<file path="src/rtl/cla_nibble_seq.sv">
// Nibble-serial adder/subtractor. It pushes one shared 4-bit carry-lookahead
// slice across the operands, least significant nibble first. The result is
// held in registers behind a valid/ready handshake.
//
// Handshake: a request transfers on a rising edge where in_valid && in_ready.
// A result transfers on a rising edge where out_valid && out_ready. The
// requester must hold its request until it transfers, and the result stays
// stable until it transfers. in_ready is high only in IDLE, so requests are
// never accepted while a result is pending.
module cla_nibble_seq #(
  parameter int WIDTH   = 16,
  parameter int NIBBLES = WIDTH / 4
) (
  input  logic             clk,
  input  logic             rst,
  input  logic             in_valid,
  output logic             in_ready,
  input  logic [WIDTH-1:0] a,
  input  logic [WIDTH-1:0] b,
  input  logic             cin,
  input  logic             sub,
  output logic             out_valid,
  input  logic             out_ready,
  output logic [WIDTH-1:0] sum,
  output logic             cout,
  output logic             ovf,
  output logic             zero,
  output logic             busy
);

  localparam int CW = (NIBBLES > 1) ? $clog2(NIBBLES) : 1;

  typedef enum logic [1:0] {IDLE = 2'd0, RUN = 2'd1, DONE = 2'd2} state_t;

  state_t           state;
  logic [CW-1:0]    cnt;
  logic             carry;
  logic [WIDTH-1:0] op_a;
  logic [WIDTH-1:0] op_b;
  logic             sign_a;
  logic             sign_b;
  logic [WIDTH-1:0] sum_r;
  logic             cout_r;
  logic             ovf_r;
  logic             zero_r;
  logic             out_valid_r;
  logic             busy_r;
  logic             in_ready_r;

  logic [3:0]       nib_a;
  logic [3:0]       nib_b;
  logic [3:0]       g;
  logic [3:0]       p;
  logic [4:0]       c;
  logic [3:0]       slice_s;
  logic [WIDTH-1:0] sum_next;
  logic             last_pass;

  // The operands shift right each pass, so the slice always reads the low nibble.
  // It uses fully expanded lookahead carries.
  always_comb begin
    nib_a   = op_a[3:0];
    nib_b   = op_b[3:0];
    g       = nib_a & nib_b;
    p       = nib_a ^ nib_b;
    c[0]    = carry;
    c[1]    = g[0] | (p[0] & c[0]);
    c[2]    = g[1] | (p[1] & g[0]) | (p[1] & p[0] & c[0]);
    c[3]    = g[2] | (p[2] & g[1]) | (p[2] & p[1] & g[0]) | (p[2] & p[1] & p[0] & c[0]);
    c[4]    = g[3] | (p[3] & g[2]) | (p[3] & p[2] & g[1]) | (p[3] & p[2] & p[1] & g[0])
            | (p[3] & p[2] & p[1] & p[0] & c[0]);
    slice_s = p ^ c[3:0];
  end

  // Assemble the sum with this pass's nibble merged in. The final-edge flags
  // (zero and the sign of the result) are taken from this merged value.
  always_comb begin
    sum_next = sum_r;
    sum_next[4 * int'(cnt) +: 4] = slice_s;
    last_pass = (cnt == CW'(NIBBLES - 1));
  end

  // Sequencer FSM, with all outputs registered.
  always_ff @(posedge clk or posedge rst) begin
    if (rst) begin
      state       <= IDLE;
      cnt         <= '0;
      carry       <= 1'b0;
      op_a        <= '0;
      op_b        <= '0;
      sign_a      <= 1'b0;
      sign_b      <= 1'b0;
      sum_r       <= '0;
      cout_r      <= 1'b0;
      ovf_r       <= 1'b0;
      zero_r      <= 1'b0;
      out_valid_r <= 1'b0;
      busy_r      <= 1'b0;
      in_ready_r  <= 1'b1;
    end else begin
      case (state)
        IDLE: begin
          if (in_valid) begin
            op_a       <= a;
            op_b       <= sub ? ~b : b;
            carry      <= sub ? 1'b1 : cin;
            cnt        <= '0;
            sign_a     <= a[WIDTH-1];
            sign_b     <= sub ? ~b[WIDTH-1] : b[WIDTH-1];
            state      <= RUN;
            busy_r     <= 1'b1;
            in_ready_r <= 1'b0;
          end
        end
        RUN: begin
          sum_r <= sum_next;
          carry <= c[4];
          op_a  <= op_a >> 4;
          op_b  <= op_b >> 4;
          if (last_pass) begin
            cout_r      <= c[4];
            ovf_r       <= (sign_a == sign_b) && (sum_next[WIDTH-1] != sign_a);
            zero_r      <= (sum_next == '0);
            state       <= DONE;
            busy_r      <= 1'b0;
            out_valid_r <= 1'b1;
          end else begin
            cnt <= cnt + 1'b1;
          end
        end
        DONE: begin
          if (out_ready) begin
            state       <= IDLE;
            out_valid_r <= 1'b0;
            in_ready_r  <= 1'b1;
          end
        end
        default: begin
          state       <= IDLE;
          busy_r      <= 1'b0;
          out_valid_r <= 1'b0;
          in_ready_r  <= 1'b1;
        end
      endcase
    end
  end

  assign in_ready  = in_ready_r;
  assign out_valid = out_valid_r;
  assign busy      = busy_r;
  assign sum       = sum_r;
  assign cout      = cout_r;
  assign ovf       = ovf_r;
  assign zero      = zero_r;

endmodule

</file>
<file path="config.mk">
export PLATFORM = ihp-sg13g2
export DESIGN_NAME = cla_nibble_seq
export DESIGN_NICKNAME = d
export VERILOG_FILES = /design/src/rtl/cla_nibble_seq.sv
export SDC_FILE = /design/constraint.sdc
export NUM_CORES = 1
export LEC_CHECK = 0
export BUFFER_PORTS_ARGS = -buffer_cell sg13g2_buf_2
export CORE_MARGIN = 24
export CORE_UTILIZATION = 30
export DETAILED_ROUTE_END_ITERATION = 12
export PLACE_DENSITY_LB_ADDON = 0.2
export SYNTH_ARGS = -nofsm -noshare
export SYNTH_HDL_FRONTEND = slang
export SYNTH_SLANG_ARGS = --single-unit
</file>
<file path="constraint.sdc">
create_clock -name clk -period 2.5 [get_ports clk]
set_input_delay 0.25 -clock clk [delete_from_list [all_inputs] [get_ports clk]]
set_output_delay 0.25 -clock clk [all_outputs]
set_load 0.1 [all_outputs]
</file>
* Yosys cells after proc, flatten, opt, wreduce, memory -nomap -nowiden
Cells that the tools add are included.
** Word-level totals
- Register bits after elaboration :: 61
- Bits of input ports :: 38
- Output and inout bits :: 22
- Logic and storage cells :: 99
** Cells by class
- Add/subtract/negate cells :: 2
- Equal/unequal tests :: 9
- Shift-type cells :: 2
- Muxes and demuxes :: 26
- Bitwise gates (word level) :: 34
- Reductions and logical operators :: 12
** Operators with widths (count)
- $pmux 16 s2 :: 2
- $mux 16 :: 3
- $neg 4->33 :: 1
- $shift 4x33->16 const A :: 1
- $shiftx 4x33->16 :: 1
- $and 1x1->1 :: 16
- $bwmux 16 :: 1
- $logic_not 16->1 :: 1
- $not 16->16 :: 1
- $reduce_and 3->1 :: 5
- $mux 2 :: 5
- $or 1x1->1 :: 10
- $mux 1 :: 9
- $pmux 1 s3 :: 3
- $ne 2x2->1 const B :: 4
- $xor 4x4->4 :: 2
- $pmux 2 s3 :: 1
- $reduce_and 2->1 :: 3
- $and 4x4->4 :: 1
- $eq 2x2->1 const B :: 2
- $not 1->1 :: 4
- $pmux 2 s2 :: 1
- $add 2x1->2 const B :: 1
- $eq 2x1->1 const B :: 1
- other kinds (6) :: 6

* Depth between registers and ports, before layout
Gate-level depths: netlist (run 1).
- Depth in word-level cells :: 10
- Mapped depth :: 7

* Least setup slack after synthesis (run 1)
OpenSTA, ideal clock, no wires.
- Kind :: reg-to-reg
- From :: reg op_a[0]
- To :: reg zero_r, in the netlist zero
- Arrival :: 1218 ps
- Slack :: 1158 ps
- Stages on the path, launching flop included :: 8
- Buffers on the path :: 0
- Clock period less this slack :: 1342 ps
- Cells stage by stage :: dfrbpq_1 -> o21ai_1 -> o21ai_1 -> a221oi_1 -> xnor2_1 -> nor4_1 -> nor4_2 -> o21ai_1
** Between the ends
- Cells in the longest elaborated chain, start to end :: 8
** RTL lines
- start, declared :: line 38 : logic [WIDTH-1:0] op_a;
- start signal, assigned :: line 118 : op_a <= op_a >> 4;
- $and 4x4->4 or $xor 4x4->4 (tied branches) :: line 64, 65
- $and 1x1->1 (on tied branches) :: line 68, 69
- $or 1x1->1 (tied with other cells) :: line 68 : c[2] = g[1] | (p[1] & g[0]) | (p[1] & p[0] & c[0]);
- $or 1x1->1 (on tied branches) :: line 68, 69
- $xor 4x4->4 (*) :: line 72 : slice_s = p ^ c[3:0];
- $shiftx 4x33->16 (*) :: line 79 : sum_next[4 * int'(cnt) +: 4] = slice_s;
- $bwmux 16 (*) :: line 79
- $logic_not 16->1 (*) :: line 123 : zero_r <= (sum_next == '0);
- end signal, assigned :: line 123
- end, declared :: line 45 : logic zero_r;
Every way passes the cells marked *; elsewhere a longest branch is shown, timed or not.
A chain may end at the register's enable or synchronous reset.

* Worst setup path after layout (run 1)
Ends and elaborated chain as after synthesis.

==> flow_summary.yaml, run 1 <==
status:
  run_status: "finished with violations"
  violations: "max-fanout violations"
global_routing:
  initial_antenna_violation_count: 0
  grt_pass1_vias: 2615
  global_routing_usage_summed_across_all_routing_layers_pct: 4.69
  global_route.overflow_total: 0
  grt_first_pass_wirelength_mm: 17.3
  grt_max_degree: 17
clock_network:
  cts_repair_resize_count: 0
  cts.root.buffer_cell: "sg13g2_buf_4"
  clkLatencyLatePin_ps: 330
  cts-buffers-inserted: 17
  path_clk_slew_ps: 30
  cts_post_setup_buffers_inserted: 0
  cts_tree: "built"
  tritoncts_num_sinks: 61
  cts_hold_buf: 0
  clock_tree.buffer_depth: 2
  htree_levels: 4
power_and_ir_drop:
  cellInternalPower_uw: 3110
  leakage_uw: 0.740
  power_density_nw_per_um2: 756
  p_clk_share_pct: 15.5
  sw_frac_of_total_pct: 36.6
  worst_ir_drop_vdd_mv: 8.88
  power.combinational.fraction_pct: 40.2
  net_switching_power_uw: 1800
  power_frac_seq_pct: 44.3
floorplanning:
  dieWidth_um: 183
  floorplan.die_area_sq_um: 33500
  num_rows: 35
  nWellTaps: 0
  fp.dieH_um: 183
  design.portCount: 60
  core_sq_um: 17800
  initial_utilization_pct: 30.6
routing:
  wl_per_cell_um: 27.9
  drc: 0
  first_pass_iters: 4
  final_antenna_net_count: 0
  drt-vias-per-instance: 5.95
  drt_iter0_drc: 74
  wirelength_mm: 11.1
  num_vias: 2379
sta:
  fin_hold_ws_ps: 103
  unrepaired_setup_endpoints_after_global_routing: "false"
  number_of_max_fanout_violations_in_the_final_report: 1
  drv_slew: 0
  finalWorstPathRequiredPeriod_ps: 1510
  final_hold_viol_count: 0
  totalNegativeSetupSlack_ps: 0
  skew_ps: 3.04
  setup_viol: 0
  finalCritPeriodShare_pct: 60.3
  timing_worst_slew_pin_value_ps: 402
  worst_slew_margin_rel_pct: 84.0
  max_freq_ghz: 0.664
  final_critical_path_setup_slack_ps: 993
final_layout:
  finish.instance_area_sq_um: 6500
  antenna-diode-count: 0
  final_util_pct: 36.4
  layout-drive-gt1-share_pct: 20.8
  flow.area_growth_from_synthesis_pct: 19.1
  fillerInstances: 1157
  nets: 437
worst_setup_path:
  kind_of_critical_path: "flop to flop"
  r2r-end: "zero$_DFFE_PP0P_"
  crit_end: "zero$_DFFE_PP0P_"
  timing.critical_path.required_ps: 2700
  timing.critical_path.arrival_ps: 1700
  setup.worst_path.start: "op_a[0]$_DFFE_PP0P_"
  setup.worst_path.start_class: "flop"
  worstReg2RegStart: "op_a[0]$_DFFE_PP0P_"
  worst_case_register_to_register_setup_slack_ps: 990
  reg2regPathDepth: 8
  max_fo_critical_path: 8
  critPathCaptureType: "flop"
placement:
  dp_slack_ps: 1020
  io_buffer_count: 59
  routability_driven_placement_congestion_ratio: 0.500
  placed_instance_area_sq_um: 6090
  dp_hpwl_mm: 8.75
synthesis:
  synthDominantAreaCellType: "sg13g2_dfrbpq_1"
  postSynthAreaPerCell_sq_um: 17.8
  synth.yosys.seq_area_share_pct: 54.7
  ys_top_cells_by_count: "61 x sg13g2_dfrbpq_1, 26 x sg13g2_a21oi_1, 24 x sg13g2_inv_1"
  synth.most_common_cell: "sg13g2_dfrbpq_1"
  synth.distinct_cells: 28
  postSynth.topFlopCell: "sg13g2_dfrbpq_1"
  area_of_the_mapped_netlist_sq_um: 5460
  ys_warn_count: 1
  postSynthCellCount: 307
  synth_top_area_share_pct: 54.7
  synth-seq-cells: 61
  synth_fp_nets: 345
  yosys-top-cells-area: "sg13g2_dfrbpq_1 55%, sg13g2_mux2_1 5.3%, sg13g2_xnor2_1 5.3%"
flow_run:
  timing.max_cap.violations: 0
min_path:
  hp-start: "a[14]"
  min-delay-path-class: "input port to flop"
[state kept, by name, indices dropped and copies added, names as in the netlist]
signal     flops
busy           1
op_b          16
state          2
out_valid      1
cout           1
op_a          16
sign_b         1
sign_a         1
ovf            1
cnt            2
carry          1
in_ready       1
sum           16
zero           1
[worst min-delay path by stage]
stage	end	slack [ps]	depth (start not counted)
after floorplan	op_a[10]$_DFFE_PP0P_	260	2
after global placement	op_a[7]$_DFFE_PP0P_	270	2
after detailed placement	op_a[9]$_DFFE_PP0P_	270	2
after CTS	op_a[13]$_DFFE_PP0P_	90	3
after global routing	op_a[14]$_DFFE_PP0P_	80	3
final	op_a[14]$_DFFE_PP0P_	100	3
[final cells by class]
cell class	count	area [sq um]	share of cell area, %
sequential	61	2990	46.0
multi-input combinational	207	2230	34.3
timing repair buffer	87	738	11.4
clock buffer	17	392	6.03
inverter	25	138	2.12
clock inverter	3	16.3	0.251
[power by group through the flow]
stage	Clock, uW	Sequential [uW]	Combinational, uW
5_1_grt	819	2220	2170
2_1_floorplan	0	2670	1010
4_1_cts	775	2190	2000
6_report	761	2180	1980
3_3_place_gp	0	2190	1990
3_5_place_dp	0	2200	2000
[logic make-up (layout without fill, tap and decap cells)]
logic type	after synthesis	count (layout)	share of synthesized area (%)
simple gates	83	83	13.0
compound gates	80	80	14.7
flops	61	61	54.7
buf+inv	39	132	4.42
xor+xnor	24	24	6.38
mux	20	20	6.78
[worst max-delay path, stage by stage, from the launching register on]
cell and delay [ps]:
sg13g2_dfrbpq_1 200, sg13g2_o21ai_1 160, sg13g2_o21ai_1 120, sg13g2_a221oi_1 240
sg13g2_xnor2_1 130, sg13g2_buf_1 150, sg13g2_nor4_1 200, sg13g2_nor4_2 90
sg13g2_o21ai_1 90
[stage by stage]
stage	instances	total power (uW)
floorplan	307	3690
global placement	380	4170
detailed placement	380	4190
CTS	400	4960
global route	400	5220
finish	400	4910
[placed cells by master (no fill, tap or decap), drive strengths merged, types with 20 or more instances in the layout]
| master | n |
|---|---|
| xnor2 | 20 |
| a21oi | 26 |
| nand2 | 23 |
| nor2 | 24 |
| inv | 28 |
| mux2 | 20 |
| dfrbpq | 61 |
| a22oi | 20 |
| o21ai | 23 |
| buf | 104 |
[layer usage]
| layer | share of wire [%] | routed length (um) | GRT usage [%] |
|---|---|---|---|
| Metal5 | 0 | 0 | 0 |
| Metal4 | 0.65 | 73 | 0 |
| Metal3 | 51 | 5740 | 8.74 |
| Metal2 | 48 | 5340 | 10.1 |
Note: power is estimated with default switching activity, not from simulation.
==> run 2, diff against run 1 <==
clock period = 1.55 ns   (was 2.5 ns; I/O delays follow)
==> run 2 against run 1 <==
  * The flow still finishes with violations (max-fanout violations)
  * Sequential power up 61%
  * Die area stayed put
  * Via count up 0.42%
  * Combinational power rose by 65%
  * Clock skew increased by 9.3 ps
  * Critical path depth did not move
  * Critical path type unchanged
  * Largest cell class unchanged
==> flow_summary.yaml, run 2 (same netlist as run 1, synthesis figures left out) <==
status:
  run_status: "finished with violations"
  violations: "max-fanout violations"
final_layout:
  antenna-diode-count: 0
  flow.area_growth_from_synthesis_pct: 21.6
  seqCellArea_sq_um: 2990
  final_common_cell: "sg13g2_buf_2"
  fillerInstances: 1156
  most-common-layout-cells: "62 x sg13g2_buf_2, 61 x sg13g2_dfrbpq_1, 32 x sg13g2_buf_1, 27 x sg13g2_inv_1, 26 x sg13g2_a21oi_1"
  final_util_pct: 37.2
  multi_input_area_sq_um: 2230
  layout-drive-gt1-share_pct: 21.1
  nets: 449
  layout.cells.non_filler: 412
clock_network:
  cts-buffers-inserted: 17
  cts.root.buffer_cell: "sg13g2_buf_4"
  cts_tree: "built"
  tritoncts_num_sinks: 61
  path_clk_slew_ps: 30
  htree_levels: 4
  clkLatencyLatePin_ps: 340
  clock_tree.buffer_depth: 2
  cts_repair_resize_count: 0
sta:
  timing_worst_slew_pin_value_ps: 330
  drv_slew: 0
  finalCritPeriodShare_pct: 92.0
  finalWorstPathRequiredPeriod_ps: 1430
  number_of_max_fanout_violations_in_the_final_report: 1
  totalNegativeSetupSlack_ps: 0
  skew_ps: 12.3
  max_freq_ghz: 0.701
  worst_slew_margin_rel_pct: 86.8
  setup_viol: 0
  unrepaired_setup_endpoints_after_global_routing: "false"
  final_hold_viol_count: 0
routing:
  routed-wl-metal4_um: 98
  num_vias: 2389
  final_antenna_net_count: 0
  first_pass_iters: 4
  wl_per_cell_um: 27.0
  wirelength_mm: 11.1
  drt-vias-per-instance: 5.80
  wl_metal2_mm: 5.39
  drc: 0
  drt_iter0_drc: 60
  wl_metal3_mm: 5.62
placement:
  io_buffer_count: 59
  dp_hpwl_mm: 8.81
  routability_driven_placement_congestion_ratio: 0.503
  post-place-cells: 386
power_and_ir_drop:
  leakage_uw: 0.732
  sw_frac_of_total_pct: 36.5
  net_switching_power_uw: 2920
  power.combinational.fraction_pct: 40.7
  p_clk_share_pct: 15.5
  cellInternalPower_uw: 5080
  power_density_nw_per_um2: 1200
  power_frac_seq_pct: 43.8
  worst_ir_drop_vdd_mv: 9.50
min_path:
  holdPathStages: 3
  min-delay-path-class: "input port to flop"
worst_setup_path:
  timing.critical_path.required_ps: 1760
  reg2regPathDepth: 8
  critPathCaptureType: "flop"
  kind_of_critical_path: "flop to flop"
  max_fo_critical_path: 5
  setup.worst_path.start_class: "flop"
  timing.critical_path.arrival_ps: 1630
  worst_path_cell_trace: "o21ai_1 -> o21ai_1 -> a221oi_1 -> xnor2_1 -> buf_1 -> nor2_1 -> a21oi_1 -> a21oi_1"
  cell_with_the_biggest_individual_delay_on_the_critical_path: "sg13g2_xnor2_1"
  cpPeakStageDelay_ps: 240
floorplanning:
  floorplan.die_area_sq_um: 33500
  design.portCount: 60
  initial_utilization_pct: 30.6
  core_sq_um: 17800
  nWellTaps: 0
  fp.dieH_um: 183
  dieWidth_um: 183
  num_rows: 35
flow_run:
  timing.max_cap.violations: 0
global_routing:
  global_routing_usage_summed_across_all_routing_layers_pct: 4.68
  grt_first_pass_wirelength_mm: 17.2
  initial_antenna_violation_count: 0
  grt_pass1_vias: 2604
  grt_max_degree: 17
  global_route.overflow_total: 0
[run 2: changes by cell type in the layout (fill, tap and decap cells not counted)]
cell / previous run / this run
sg13g2_buf_1: 28 / 32
sg13g2_buf_2: 59 / 62
sg13g2_buf_4: 1 / 2
sg13g2_dlygate4sd3_1: 0 / 4
[run 2: repair_timing]
item                                    CTS  global route
hold buffers                              3             1
endpoints found under the setup margin    0             2
endpoints found under the hold margin     3             2
setup buffers                             0             2
[run 2: per-layer routing]
| layer | track usage [%] | vias to the layer above | part of all wire, % |
|---|---|---|---|
| Metal5 | 0 | - | 0 |
| Metal4 | 0 | 0 | 0.88 |
| Metal3 | 8.72 | 14 | 51 |
| Metal2 | 10.1 | 1066 | 49 |
| Metal1 | - | 1309 | - |
[run 2: layout make-up]
type / instances / share of cell area [%]
multi-input cells: 207 / 33.6
repair buffers: 99 / 13.2
clock buffers: 17 / 5.90
flip-flops and latches: 61 / 45.0
inverters: 25 / 2.08
clock inverters: 3 / 0.246
[run 2: final timing paths]
path                                          start                    to  slack, ps
min in group asynchronous                       rst  op_b[15]$_DFFE_PP0P_        290
worst max-delay path            op_a[0]$_DFFE_PP0P_       ovf$_DFFE_PP0P_        120
max in group asynchronous                       rst   op_a[1]$_DFFE_PP0P_        990
worst min-delay path                          a[10]  op_a[10]$_DFFE_PP0P_         30
worst max register to register  op_a[0]$_DFFE_PP0P_       ovf$_DFFE_PP0P_        120
worst min register to register  op_a[7]$_DFFE_PP0P_   op_a[7]$_DFFE_PP0P_        280
[run 2: critical path: cells and delay by family (launching register included)]
family                 cells  cell delay (ps)
buffers and inverters      1              170
AND/OR/NAND/NOR            1               60
AO/OA/AOI/OAI              5              630
flip-flops                 1              200
XOR/XNOR                   1              240
[run 2: per-stage QoR]
| stage | setup slack (ps) | hold slack [ps] | area (sq um) | power (uW) |
|---|---|---|---|---|
| after floorplan | 117 | 262 | 5460 | 5950 |
| final | 124 | 35.0 | 6640 | 7990 |
| after CTS | 106 | 1.37 | 6610 | 8050 |
| after detailed placement | 119 | 275 | 6150 | 6790 |
| after global placement | 168 | 271 | 6150 | 6750 |
| after global routing | 0.745 | 0.819 | 6640 | 8510 |
[run 2: power by group through the flow]
stage / clock (uW) / combinational, uW / sequential, uW
after global routing: 1330 / 3600 / 3580
after CTS: 1270 / 3270 / 3510
after detailed placement: 0 / 3260 / 3530
after global placement: 0 / 3230 / 3520
after floorplan: 0 / 1640 / 4310
final: 1240 / 3260 / 3500
